$ cat config.mk
export PLATFORM = asap7
export DESIGN_NAME = serial_subtractor
export DESIGN_NICKNAME = d
export VERILOG_FILES = /design/src/rtl/serial_subtractor_pkg.sv /design/src/rtl/serial_subtractor_full_subtractor.sv /design/src/rtl/serial_subtractor.sv
export SDC_FILE = /design/constraint.sdc
export NUM_CORES = 1
export LEC_CHECK = 0
export BUFFER_PORTS_ARGS = -buffer_cell BUFx2_ASAP7_75t_R
export CORE_ASPECT_RATIO = 1.2
export CORE_MARGIN = 1
export CORE_UTILIZATION = 50
export CORNER = TC
export DETAILED_ROUTE_END_ITERATION = 7
export GPL_TIMING_DRIVEN = 0
export PLACE_DENSITY_LB_ADDON = 0.1
export SETUP_SLACK_MARGIN = 5.0
export SYNTH_ARGS = -nofsm -noshare
export SYNTH_HDL_FRONTEND = slang
export SYNTH_SLANG_ARGS = --single-unit
$ cat constraint.sdc
# times in ps, capacitances in fF
create_clock -name clk -period 233 [get_ports clk]
set_input_delay 0 -clock clk [delete_from_list [all_inputs] [get_ports clk]]
set_output_delay 0 -clock clk [all_outputs]
set_load 1 [all_outputs]
$ cat src/rtl/serial_subtractor_pkg.sv
// Shared definitions for the bit-serial subtractor: FSM encoding and
// the helper that sizes the bit counter from the operand width.
package serial_subtractor_pkg;

  // Three-state sequencer: wait, shift one bit per cycle, present result.
  typedef enum logic [1:0] {
    IDLE   = 2'd0,
    SHIFT  = 2'd1,
    FINISH = 2'd2
  } state_e;

  localparam int unsigned DEFAULT_WIDTH = 8;

  // The counter must hold the values 0..width inclusive.
  function automatic int unsigned cnt_width(input int unsigned w);
    return $clog2(w + 1);
  endfunction

endpackage

$ cat src/rtl/serial_subtractor_full_subtractor.sv
// One-bit full subtractor used once per shift cycle by serial_subtractor.
module full_subtractor (
  input  logic a,
  input  logic b,
  input  logic bin,
  output logic d,
  output logic bout
);

  // Difference bit and borrow-out of a - b - bin.
  always_comb begin
    d    = a ^ b ^ bin;
    bout = (~a & b) | (~(a ^ b) & bin);
  end

endmodule

$ cat src/rtl/serial_subtractor.sv
// Bit-serial A - B. Operands are rotated right one bit per SHIFT cycle,
// so after WIDTH rotations they are back in their original positions and
// the sign bits are still available for the overflow test. SHIFT spends
// WIDTH cycles producing bits plus one cycle moving the finished result
// into the output registers, so done appears WIDTH+1 cycles after start.
module serial_subtractor
  import serial_subtractor_pkg::*;
#(
  parameter int unsigned WIDTH = DEFAULT_WIDTH
) (
  input  logic             clk,
  input  logic             rst_n,
  input  logic             start,
  input  logic [WIDTH-1:0] A,
  input  logic [WIDTH-1:0] B,
  output logic             busy,
  output logic             done,
  output logic [WIDTH-1:0] diff,
  output logic             borrow,
  output logic             overflow
);

  localparam int unsigned CW = cnt_width(WIDTH);
  localparam logic [CW-1:0] CNT_LAST = CW'(WIDTH);

  state_e           state_q;
  logic [WIDTH-1:0] a_q;
  logic [WIDTH-1:0] b_q;
  logic [WIDTH-1:0] res_q;
  logic             bflop_q;
  logic [CW-1:0]    cnt_q;
  logic             busy_q;
  logic             done_q;
  logic [WIDTH-1:0] diff_q;
  logic             borrow_q;
  logic             ovf_q;

  logic             fs_d;
  logic             fs_bout;
  logic             ovf_d;

  full_subtractor u_fs (
    .a    (a_q[0]),
    .b    (b_q[0]),
    .bin  (bflop_q),
    .d    (fs_d),
    .bout (fs_bout)
  );

  // Signed overflow of the finished result, from the restored operand sign bits.
  always_comb begin
    ovf_d = (a_q[WIDTH-1] != b_q[WIDTH-1]) && (res_q[WIDTH-1] != a_q[WIDTH-1]);
  end

  // Sequencer, datapath shift registers and registered outputs.
  always_ff @(posedge clk or negedge rst_n) begin
    if (!rst_n) begin
      state_q  <= IDLE;
      a_q      <= '0;
      b_q      <= '0;
      res_q    <= '0;
      bflop_q  <= 1'b0;
      cnt_q    <= '0;
      busy_q   <= 1'b0;
      done_q   <= 1'b0;
      diff_q   <= '0;
      borrow_q <= 1'b0;
      ovf_q    <= 1'b0;
    end else begin
      done_q <= 1'b0;
      case (state_q)
        IDLE, FINISH: begin
          if (start) begin
            a_q     <= A;
            b_q     <= B;
            res_q   <= '0;
            bflop_q <= 1'b0;
            cnt_q   <= '0;
            busy_q  <= 1'b1;
            state_q <= SHIFT;
          end else begin
            busy_q  <= 1'b0;
            state_q <= IDLE;
          end
        end
        SHIFT: begin
          if (cnt_q == CNT_LAST) begin
            diff_q   <= res_q;
            borrow_q <= bflop_q;
            ovf_q    <= ovf_d;
            done_q   <= 1'b1;
            busy_q   <= 1'b0;
            state_q  <= FINISH;
          end else begin
            a_q     <= {a_q[0], a_q[WIDTH-1:1]};
            b_q     <= {b_q[0], b_q[WIDTH-1:1]};
            res_q   <= {fs_d, res_q[WIDTH-1:1]};
            bflop_q <= fs_bout;
            cnt_q   <= cnt_q + CW'(1);
          end
        end
        default: begin
          busy_q  <= 1'b0;
          state_q <= IDLE;
        end
      endcase
    end
  end

  assign busy     = busy_q;
  assign done     = done_q;
  assign diff     = diff_q;
  assign borrow   = borrow_q;
  assign overflow = ovf_q;

endmodule
==> results.md, run 1 <==
* Status: finished, final reports clean
* Number of non-filler instances in the completed layout at 385
* Post-synthesis average cell area at 0.1641 sq um
* Yosys warning count at 1
* Number of search-and-repair iterations in the first detailed-routing pass at 4
* Commonest cells in the netlist: DFFASRHQNx1_ASAP7_75t_R, INVx1_ASAP7_75t_R, AO21x1_ASAP7_75t_R, AOI221x1_ASAP7_75t_R, NOR2x1_ASAP7_75t_R
* Area post-placement at 35.75 sq um
* Switching pwr at 414.0 uW
* Critical path class: reg -> reg
* Capturing element of the worst setup path: diff[0]
* Detailed-route wire length at 587 um
* Vias in the first global route at 2174
* Reg2reg path depth at 5
* Count of routing violations after the opening detailed-route iteration at 19
* Longest Clk Path Bufs at 2
* Aggregate global routing overflow at 0
* Number of different library cells in the post-synthesis netlist at 29
* Transition at the pin with the smallest max-transition slack at 189.0 ps
* CTS tree: built
* Utilization after layout at 71.19%
* Critical Path Start Type: flip-flop
* Post-synth top flop: DFFASRHQNx1_ASAP7_75t_R
* Total Die Area at 95.20 sq um
* Die X at 9.075 um
* Area share of the largest cell type after synthesis at 53.01%
* #FFs+latches synth at 42
* Die Height at 10.49 um
* Skew final at 4.985 ps
* Core Area at 58.76 sq um
* Clock root buffer master: BUFx2_ASAP7_75t_R
* RSZ-0062 raised after global routing: yes
* Net switching fraction of the power at 37.27%
* Cell area after synthesis at 30.04 sq um
* Number of nets in the layout at 342
* Reg2Reg Launch Point: cnt_q[0]
* Combinational cell fraction of total power at 48.4%
* Max capacitance violation total at 0
* Tot GR Track Use at 8.037%
* Total Power at 1.111 mW
* Critical path capture point type: flip-flop
* Number of H-tree levels at 2
* Via count normalized by instance count at 5.696
* Worst hold path class: in -> async
* Global placer's final weighted congestion at 0.5030
* Period utilisation layout at 97.26%
* Max VDD drop at 0.005652 V
* Largest net degree at the start of global routing at 43
* Starting density of the core at 51.12%
* Ratio of total power to cell area at 26560 mW/mm^2
* Arr. time, crit path at 263 ps
* Final antenna-violating net count at 0
* Post-CTS clock slew at the launch and capture registers of the worst setup and hold paths at 38 ps
* Post-route standard cell area excluding fillers at 41.83 sq um
* Number of pins exceeding their max-slew limit in the final report at 0
* Number of design rule violations left after detail routing at 0
* Static Leakage at 28.30 nW
* Number of port buffers at 29
* Wire length of the first global-routing pass at 965 um
* Dominant cell type by area after synthesis: DFFASRHQNx1_ASAP7_75t_R
* Post-detailed-route wirelength per cell at 1.525 um
* Most common cell in the netlist: DFFASRHQNx1_ASAP7_75t_R
* Fraction of registers with async set/reset at 100.0%
* Power share of the sequential group at 40.2%
* Total count of hold-check failures in the final report at 0
* Post-layout min period at 226.6 ps
* Clock network fraction of design power at 11.3%
* Setup slack of the most critical reg-to-reg path at 6 ps
* Overall via count from detail_route at 2193
* Capturing point of the worst reg2reg path: diff[0]
* Relative max-transition margin at 40.94%
* HPWL after detailed placement at 357.9 um
* Largest cells by area after synthesis: DFFASRHQNx1_ASAP7_75t_R, AOI221x1_ASAP7_75t_R, AO21x1_ASAP7_75t_R
* Number of core rows at 31
* Critical Path RT at 270 ps
* ANT cells at 0
* Endpoints failing setup at 0
* I/O pin cnt at 31
* Launch point of the worst path: cnt_q[0]
* Synth-to-layout area growth at 39.27%
* Number of instances in the placed design at 315
* Fmax at 4413 MHz
* Total clock buffers created by CTS at 5
* Max Fanout on Critical Path at 7
* Post-synthesis instance total at 183
* Clk sink count at 42
* Fraction of final layout cells with drive strength greater than 1 at 39.32%
* Share of the yosys chip area belonging to registers at 53.01%
* Power Internal at 696.9 uW
* Worst skew pair latency at 55 ps
* Summed negative setup slack over all endpoints at 0 ps
## layout by cell type, fill, tap and decap left out, drive strengths merged
cell type / n
BUF: 112
DFFASRHQN: 42
TIEHI: 42
INV: 28
NOR2: 16
AOI221: 15
AO21: 15
AND3: 10
OR3: 10
AOI21: 8
OAI21: 7
OA21: 4
OA211: 3
NAND2: 3
AND4: 2
AND2: 1
AO221: 1
AO32: 1
AND5: 1
OR2: 1
FA: 1
## layout make-up
type	instances	area, sq um
Tap cell	62	1.808
Clock buffer	8	0.8165
Timing Repair Buffer	91	6.955
Tie cell	42	1.837
Sequential cell	42	15.92
Inverter	28	1.254
Multi-Input combinational cell	99	11.45
Buffer	13	1.793
Fill cell	319	16.93
## stage by stage
stage | setup slack (ps) | hold WS [ps]
after floorplan | 10.85 | -21.16
after global placement | -7.884 | 26.47
after detailed placement | -12.41 | 26.66
after CTS | 4.877 | 4.027
after global routing | 0.7988 | 3.423
final | 6.388 | 4.088
## worst min-delay path by stage
stage                     to  slack (ps)  depth (start not counted)
floorplan             a_q[0]         -21                          0
global placement      a_q[7]          26                          3
detailed placement    b_q[5]          27                          3
CTS                 cnt_q[2]           4                          5
global route        cnt_q[2]           3                          5
finish                  done           4                          3
## cell families (layout without fill, tap and decap cells)
kind of cell / after synthesis / in the layout / synth area share, %
fa+ha+maj: 1 / 1 / 0.6796
compound gates: 54 / 54 / 23.79
simple gates: 44 / 44 / 13.64
buf+inv: 41 / 140 / 8.738
flops: 42 / 42 / 53.01
other cells: 1 / 42 / 0.1456
## routing by layer
metal	global-route usage, %	vias up	wire length (um)
M1	-	858	-
M2	16.11	1221	196
M3	17.40	90	326
M4	2.866	24	45
M5	2.767	0	19
M6	0	0	0
M7	0	-	0
## registers in the layout, indices dropped and copies added (netlist names)
signal and cells:
state_q 2, a_q 8, done 1, res_q 8
b_q 8, diff 8, overflow 1, cnt_q 4
borrow 1, bflop_q 1
## power groups by stage
stage / logic [mW] / registers (mW) / clock network, mW
after CTS: 0.516 / 0.447 / 0.126
after floorplan: 0.386 / 0.441 / 0
after global routing: 0.564 / 0.454 / 0.132
after detailed placement: 0.462 / 0.455 / 0
final: 0.538 / 0.447 / 0.126
after global placement: 0.459 / 0.454 / 0
## critical path: stages, from the launching register on
cell and delay [ps]:
DFFASRHQNx1_ASAP7_75t_R 76, AND4x2_ASAP7_75t_R 53, BUFx6f_ASAP7_75t_R 26, NAND2x2_ASAP7_75t_R 14, BUFx6f_ASAP7_75t_R 24, AOI21x1_ASAP7_75t_R 13
## timing repair
action / in CTS / in global routing
pin swaps: 1 / 0
setup endpoints to repair: 27 / 25
setup buffers: 5 / 4
gates cloned: 0 / 1
hold buffers: 52 / 0
gates resized for setup: 8 / 6
hold endpoints to repair: 66 / 0
Note: power is estimated with default switching activity, not from simulation.
==> inputs of run 2 (changes only) <==
--- a/config.mk
+++ b/config.mk
@@ -8,7 +8,7 @@
 export BUFFER_PORTS_ARGS = -buffer_cell BUFx2_ASAP7_75t_R
 export CORE_ASPECT_RATIO = 1.2
 export CORE_MARGIN = 1
-export CORE_UTILIZATION = 50
+export CORE_UTILIZATION = 55
 export CORNER = TC
 export DETAILED_ROUTE_END_ITERATION = 7
 export GPL_TIMING_DRIVEN = 0
==> results.md, run 2 (synthesis results as in run 1) <==
* CP Cell Sequence: INVx2, AND4x2, BUFx6f, NAND2x2, BUFx6f, AOI21x1 (was AND4x2, BUFx6f, NAND2x2, BUFx6f, AOI21x1)
* Post-layout min period at 227.7 ps (was 226.6 ps)
* Critical path capture point type: flip-flop (unchanged)
* Most used cells in the layout excluding fill and tap cells: BUFx2_ASAP7_75t_R, DFFASRHQNx1_ASAP7_75t_R, TIEHIx1_ASAP7_75t_R (unchanged)
* Via count normalized by instance count at 5.826 (was 5.696)
* Delay of the slowest critical-path stage at 71 ps (was 76 ps)
* Critical path class: reg -> reg (unchanged)
* Total Power at 1.088 mW (was 1.111 mW)
* Die Height at 10.09 um (was 10.49 um)
* Ratio of total power to cell area at 26290 mW/mm^2 (was 26560 mW/mm^2)
* Number of core rows at 29 (was 31)
* Largest net degree at the start of global routing at 43 (unchanged)
* CTS tree: built (unchanged)
* Aggregate global routing overflow at 0 (unchanged)
* Static Leakage at 27.46 nW (was 28.30 nW)
* Clock root buffer master: BUFx2_ASAP7_75t_R (unchanged)
* Relative max-transition margin at 39.39% (was 40.94%)
* Worst skew pair latency at 54 ps (was 55 ps)
* Clk sink count at 42 (unchanged)
* Die X at 8.745 um (was 9.075 um)
* Total count of hold-check failures in the final report at 0 (unchanged)
* Buf/Inv on CP at 3 (was 2)
* Max Fanout on Critical Path at 10 (was 7)
* Count of routing violations after the opening detailed-route iteration at 34 (was 19)
* Number of search-and-repair iterations in the first detailed-routing pass at 4 (unchanged)
* Global placer's final weighted congestion at 0.4908 (was 0.5030)
* Setup slack of the most critical reg-to-reg path at 5 ps (was 6 ps)
* Post-route standard cell area excluding fillers at 41.38 sq um (was 41.83 sq um)
* Period utilisation layout at 97.74% (was 97.26%)
* Number of pins exceeding their max-slew limit in the final report at 0 (unchanged)
* Vias in the first global route at 2204 (was 2174)
* HPWL after detailed placement at 369.7 um (was 357.9 um)
* Number of design rule violations left after detail routing at 0 (unchanged)
* Utilization after layout at 78.92% (was 71.19%)
* Longest Clk Path Bufs at 2 (unchanged)
* Reg2Reg Launch Point: cnt_q[3] (was cnt_q[0])
* Capturing point of the worst reg2reg path: diff[5] (was diff[0])
* Cell repeated most along the worst path: BUFx6f_ASAP7_75t_R (unchanged)
* Core Area at 52.43 sq um (was 58.76 sq um)
* Fraction of final layout cells with drive strength greater than 1 at 39.25% (was 39.32%)
* Reg2reg path depth at 6 (was 5)
* Skew final at 5.232 ps (was 4.985 ps)
* Tot GR Track Use at 8.678% (was 8.037%)
* Max VDD drop at 0.005656 V (was 0.005652 V)
* Worst hold path class: in -> async (unchanged)
* Starting density of the core at 57.29% (was 51.12%)
* Status: finished, final reports clean (unchanged)
* Fmax at 4391 MHz (was 4413 MHz)
* Cell with the biggest individual delay on the critical path: DFFASRHQNx1_ASAP7_75t_R (unchanged)
* Critical Path RT at 268 ps (was 270 ps)
* Detailed-route wire length at 599 um (was 587 um)
* Synth-to-layout area growth at 37.77% (was 39.27%)
* Transition at the pin with the smallest max-transition slack at 194.0 ps (was 189.0 ps)
* Most common cell after layout, fill and taps aside: BUFx2_ASAP7_75t_R (unchanged)
* Final antenna-violating net count at 0 (unchanged)
* Endpoints failing setup at 0 (unchanged)
* I/O pin cnt at 31 (unchanged)
* Critical Path Start Type: flip-flop (unchanged)
* ANT cells at 0 (unchanged)
* Post-CTS clock slew at the launch and capture registers of the worst setup and hold paths at 36 ps (was 38 ps)
* Gate family responsible for the most delay along the worst path: flip-flops (unchanged)
* Arr. time, crit path at 263 ps (about the same)
* Overall via count from detail_route at 2208 (was 2193)
* Area post-placement at 35.63 sq um (was 35.75 sq um)
* Wire length of the first global-routing pass at 977 um (was 965 um)
* Number of H-tree levels at 2 (unchanged)
* Total Die Area at 88.27 sq um (was 95.20 sq um)
* Number of nets in the layout at 340 (was 342)
* Max capacitance violation total at 0 (unchanged)
* Number of port buffers at 29 (unchanged)
* Total clock buffers created by CTS at 5 (unchanged)
* RSZ-0062 raised after global routing: yes (unchanged)
* Number of non-filler instances in the completed layout at 379 (was 385)
* Number of instances in the placed design at 311 (was 315)
* Post-detailed-route wirelength per cell at 1.580 um (was 1.525 um)
run 2: cell count changes in the layout (fill, tap and decap cells not counted), sizes merged:
cell,previous run,this run
BUF,112,109
INV,28,29
run 2: worst max-delay path by stage:
stage,from,slack (ps),endpoint,cells after the start
after floorplan,cnt_q[0],11,diff[0],5
after global placement,cnt_q[0],-6,diff[5],5
after detailed placement,cnt_q[0],-11,diff[5],5
after CTS,state_q[0],3,b_q[3],7
after global routing,state_q[0],0.4,b_q[3],7
final,cnt_q[3],5,diff[5],6
run 2: area by class of cell:
type                       count  area [sq um]
buffer                        13         1.793
clock buffer                   7        0.5103
clock inverter                 1       0.07290
fill                         253         11.05
inverter                      28         1.268
multi-input combinational     99         11.56
sequential                    42         15.92
tap                           58         1.691
tie                           42         1.837
timing repair buffer          89         6.721
run 2: repair_timing:
| action | CTS | global route |
|---|---|---|
| gates cloned | 0 | 1 |
| resized for setup | 6 | 10 |
| setup buffers | 4 | 3 |
| setup endpoints to repair | 27 | 23 |
| hold buffers | 52 | 0 |
| endpoints found under the hold margin | 66 | 0 |
run 2: worst register-to-register path: stages (launching register included):
cell and delay [ps]:
DFFASRHQNx1_ASAP7_75t_R 71, INVx2_ASAP7_75t_R 13, AND4x2_ASAP7_75t_R 46, BUFx6f_ASAP7_75t_R 27, NAND2x2_ASAP7_75t_R 13, BUFx6f_ASAP7_75t_R 24, AOI21x1_ASAP7_75t_R 16
run 2: per-stage QoR:
stage	hold WS (ps)	TNS, ps	setup WS, ps
2_1_floorplan	-21.16	0	10.85
3_3_place_gp	26.37	-44.76	-5.515
3_5_place_dp	26.60	-67.28	-10.51
4_1_cts	7.256	0	3.247
5_1_grt	3.324	0	0.4396
6_report	0.2905	0	5.272
run 2: routing by layer:
| metal | global-route usage [%] | up-vias | routed length (um) |
|---|---|---|---|
| M2 | 16.12 | 1224 | 195 |
| M5 | 3.251 | 0 | 19 |
| M6 | 0 | 0 | 0 |
| M1 | - | 854 | - |
| M7 | 0 | - | 0 |
| M4 | 2.138 | 21 | 42 |
| M3 | 20.51 | 109 | 342 |
run 2: power by group:
group          total [mW]  internal (mW)  switching (mW)
Sequential          0.447          0.362          0.0841
Clock              0.0992         0.0320          0.0672
Combinational       0.542          0.275           0.267
Total                1.09          0.670           0.418
==> inputs of run 3 (changes only) <==
--- a/config.mk
+++ b/config.mk
@@ -13,6 +13,7 @@
 export DETAILED_ROUTE_END_ITERATION = 7
 export GPL_TIMING_DRIVEN = 0
 export PLACE_DENSITY_LB_ADDON = 0.1
+export REMOVE_ABC_BUFFERS = 1
 export SETUP_SLACK_MARGIN = 5.0
 export SYNTH_ARGS = -nofsm -noshare
 export SYNTH_HDL_FRONTEND = slang
==> results.md, run 3 (synthesis results as in run 1) <==
* Post-CTS clock slew at the launch and capture registers of the worst setup and hold paths at 37 ps (was 36 ps)
* Clk sink count at 42 (unchanged)
* Overall via count from detail_route at 2268 (was 2208)
* Critical Path RT at 268 ps (about the same)
* Critical Path Start Type: flip-flop (unchanged)
* Period utilisation layout at 99.24% (was 97.74%)
* Critical path class: reg -> reg (unchanged)
* I/O pin cnt at 31 (unchanged)
* Power share of the sequential group at 40.9% (was 41.1%)
* Most common cell after layout, fill and taps aside: BUFx2_ASAP7_75t_R (unchanged)
* Number of nets in the layout at 340 (unchanged)
* Largest net degree at the start of global routing at 43 (unchanged)
* Number of pins exceeding their max-slew limit in the final report at 0 (unchanged)
* Tot GR Track Use at 8.567% (was 8.678%)
* Arr. time, crit path at 266 ps (was 263 ps)
* Max Fanout on Critical Path at 11 (was 10)
* Fmax at 4325 MHz (was 4391 MHz)
* CTS tree: built (unchanged)
* Summed negative setup slack over all endpoints at 0 ps (unchanged)
* Count of routing violations after the opening detailed-route iteration at 58 (was 34)
* Total Power at 1.098 mW (was 1.088 mW)
* Number of search-and-repair iterations in the first detailed-routing pass at 4 (unchanged)
* Synth-to-layout area growth at 37.52% (was 37.77%)
* Die Height at 10.09 um (unchanged)
* Relative max-transition margin at 42.93% (was 39.39%)
* Number of port buffers at 30 (was 29)
* Clock network fraction of design power at 11.4% (was 9.1%)
* Post-route standard cell area excluding fillers at 41.31 sq um (was 41.38 sq um)
* M3 wire length at 320 um (was 342 um)
* Wire length on M2 at 187 um (was 195 um)
* Critical path capture point type: flip-flop (unchanged)
* Status: finished, final reports clean (unchanged)
* Power Internal at 674.7 uW (was 669.6 uW)
* Longest Clk Path Bufs at 2 (unchanged)
* M4 wirelength from detailed routing at 62 um (was 42 um)
* Total clock buffers created by CTS at 5 (unchanged)
* Core Area at 52.43 sq um (unchanged)
* Total count of hold-check failures in the final report at 0 (unchanged)
* Switching pwr at 423.7 uW (was 418.2 uW)
* Most used cells in the layout excluding fill and tap cells: BUFx2_ASAP7_75t_R, DFFASRHQNx1_ASAP7_75t_R, TIEHIx1_ASAP7_75t_R (unchanged)
* Clock root buffer master: BUFx2_ASAP7_75t_R (unchanged)
* Area post-placement at 34.34 sq um (was 35.63 sq um)
* Aggregate global routing overflow at 0 (unchanged)
* Max VDD drop at 0.005171 V (was 0.005656 V)
* Detailed-route wire length at 587 um (was 599 um)
* ANT cells at 0 (unchanged)
* Number of core rows at 29 (unchanged)
* Number of instances in the placed design at 299 (was 311)
* Max capacitance violation total at 0 (unchanged)
* Wire length of the first global-routing pass at 971 um (was 977 um)
* Number of design rule violations left after detail routing at 0 (unchanged)
* Net switching fraction of the power at 38.57% (was 38.44%)
* Final antenna-violating net count at 0 (unchanged)
* Number of non-filler instances in the completed layout at 379 (unchanged)
* Reg2reg path depth at 5 (was 6)
* Total Die Area at 88.27 sq um (unchanged)
* Worst setup slack after layout at 1.767 ps (was 5.272 ps)
* Combinational cell fraction of total power at 47.7% (was 49.8%)
* Number of cells traversed by the worst hold path at 4
* Endpoints failing setup at 0 (unchanged)
* Via count normalized by instance count at 5.984 (was 5.826)
* HPWL after detailed placement at 326.4 um (was 369.7 um)
* Worst Setup Slack post-DPL at -79.58 ps (was -10.51 ps)
* Fraction of final layout cells with drive strength greater than 1 at 38.94% (was 39.25%)
* Vias in the first global route at 2228 (was 2204)
* Post-layout min period at 231.2 ps (was 227.7 ps)
* Post-detailed-route wirelength per cell at 1.549 um (was 1.580 um)
* Global placer's final weighted congestion at 0.5080 (was 0.4908)
* Skew final at 6.546 ps (was 5.232 ps)
* Number of H-tree levels at 2 (unchanged)
* Static Leakage at 26.63 nW (was 27.46 nW)
* Starting density of the core at 57.29% (unchanged)
* Die X at 8.745 um (unchanged)
* Worst skew pair latency at 55 ps (was 54 ps)
* Transition at the pin with the smallest max-transition slack at 182.6 ps (was 194.0 ps)
* RSZ-0062 raised after global routing: yes (unchanged)
* Ratio of total power to cell area at 26590 mW/mm^2 (was 26290 mW/mm^2)
* Worst hold path class: in -> reg (was in -> async)
run 3: repair_timing:
action	4_1_cts	5_1_grt
hold endpoints to repair	65	0
resized for setup	4	3
setup buffers	13	4
pin swaps	6	7
hold buffers	51	0
setup endpoints to repair	42	29
gates cloned	3	1
run 3: path summary, 6_finish.rpt:
| kind | start | end | slack (ps) |
|---|---|---|---|
| hold / removal | start | res_q[1] | 2 |
| hold reg to reg | diff[0] | diff[0] | 56 |
| min in group asynchronous | rst_n | res_q[4] | 8 |
| setup / recovery | state_q[0] | a_q[0] | 2 |
| setup reg to reg | state_q[0] | a_q[0] | 2 |
| max in group asynchronous | rst_n | diff[7] | 183 |
run 3: per-stage QoR:
step,hold slack (ps),util (%)
after floorplan,-21.16,-
after global placement,25.86,65.49
after detailed placement,26.69,65.49
after CTS,0.6114,77.73
after global routing,0.4278,78.78
final,2.195,78.78
run 3: area by class of cell:
class,count,area [sq um]
sequential,42,15.92
fill,264,11.12
clock buffer,8,0.8165
inverter,28,1.254
multi-input combinational,103,12.10
timing repair buffer,98,7.684
tap,58,1.691
tie,42,1.837
run 3: worst max-delay path, stage by stage (launching register included):
cell and delay (ps):
DFFASRHQNx1_ASAP7_75t_R 80, INVx2_ASAP7_75t_R 23, NAND2x2_ASAP7_75t_R 23, OA21x2_ASAP7_75t_R 36, BUFx6f_ASAP7_75t_R 25, AOI221x1_ASAP7_75t_R 20
run 3: layer usage:
layer,up-vias,share of wire [%],track usage [%]
M1,860,-,-
M2,1257,32,15.91
M3,131,55,19.96
M4,20,11,3.299
M5,0,2.7,2.365
M6,0,0,0
M7,-,0,0
run 3: power groups by stage:
| stage | Clock [mW] | Combinational [mW] | Sequential (mW) |
|---|---|---|---|
| finish | 0.125 | 0.524 | 0.449 |
| global route | 0.131 | 0.550 | 0.455 |
| CTS | 0.125 | 0.501 | 0.449 |
| detailed placement | 0 | 0.404 | 0.461 |
| global placement | 0 | 0.399 | 0.460 |
| floorplan | 0 | 0.331 | 0.447 |
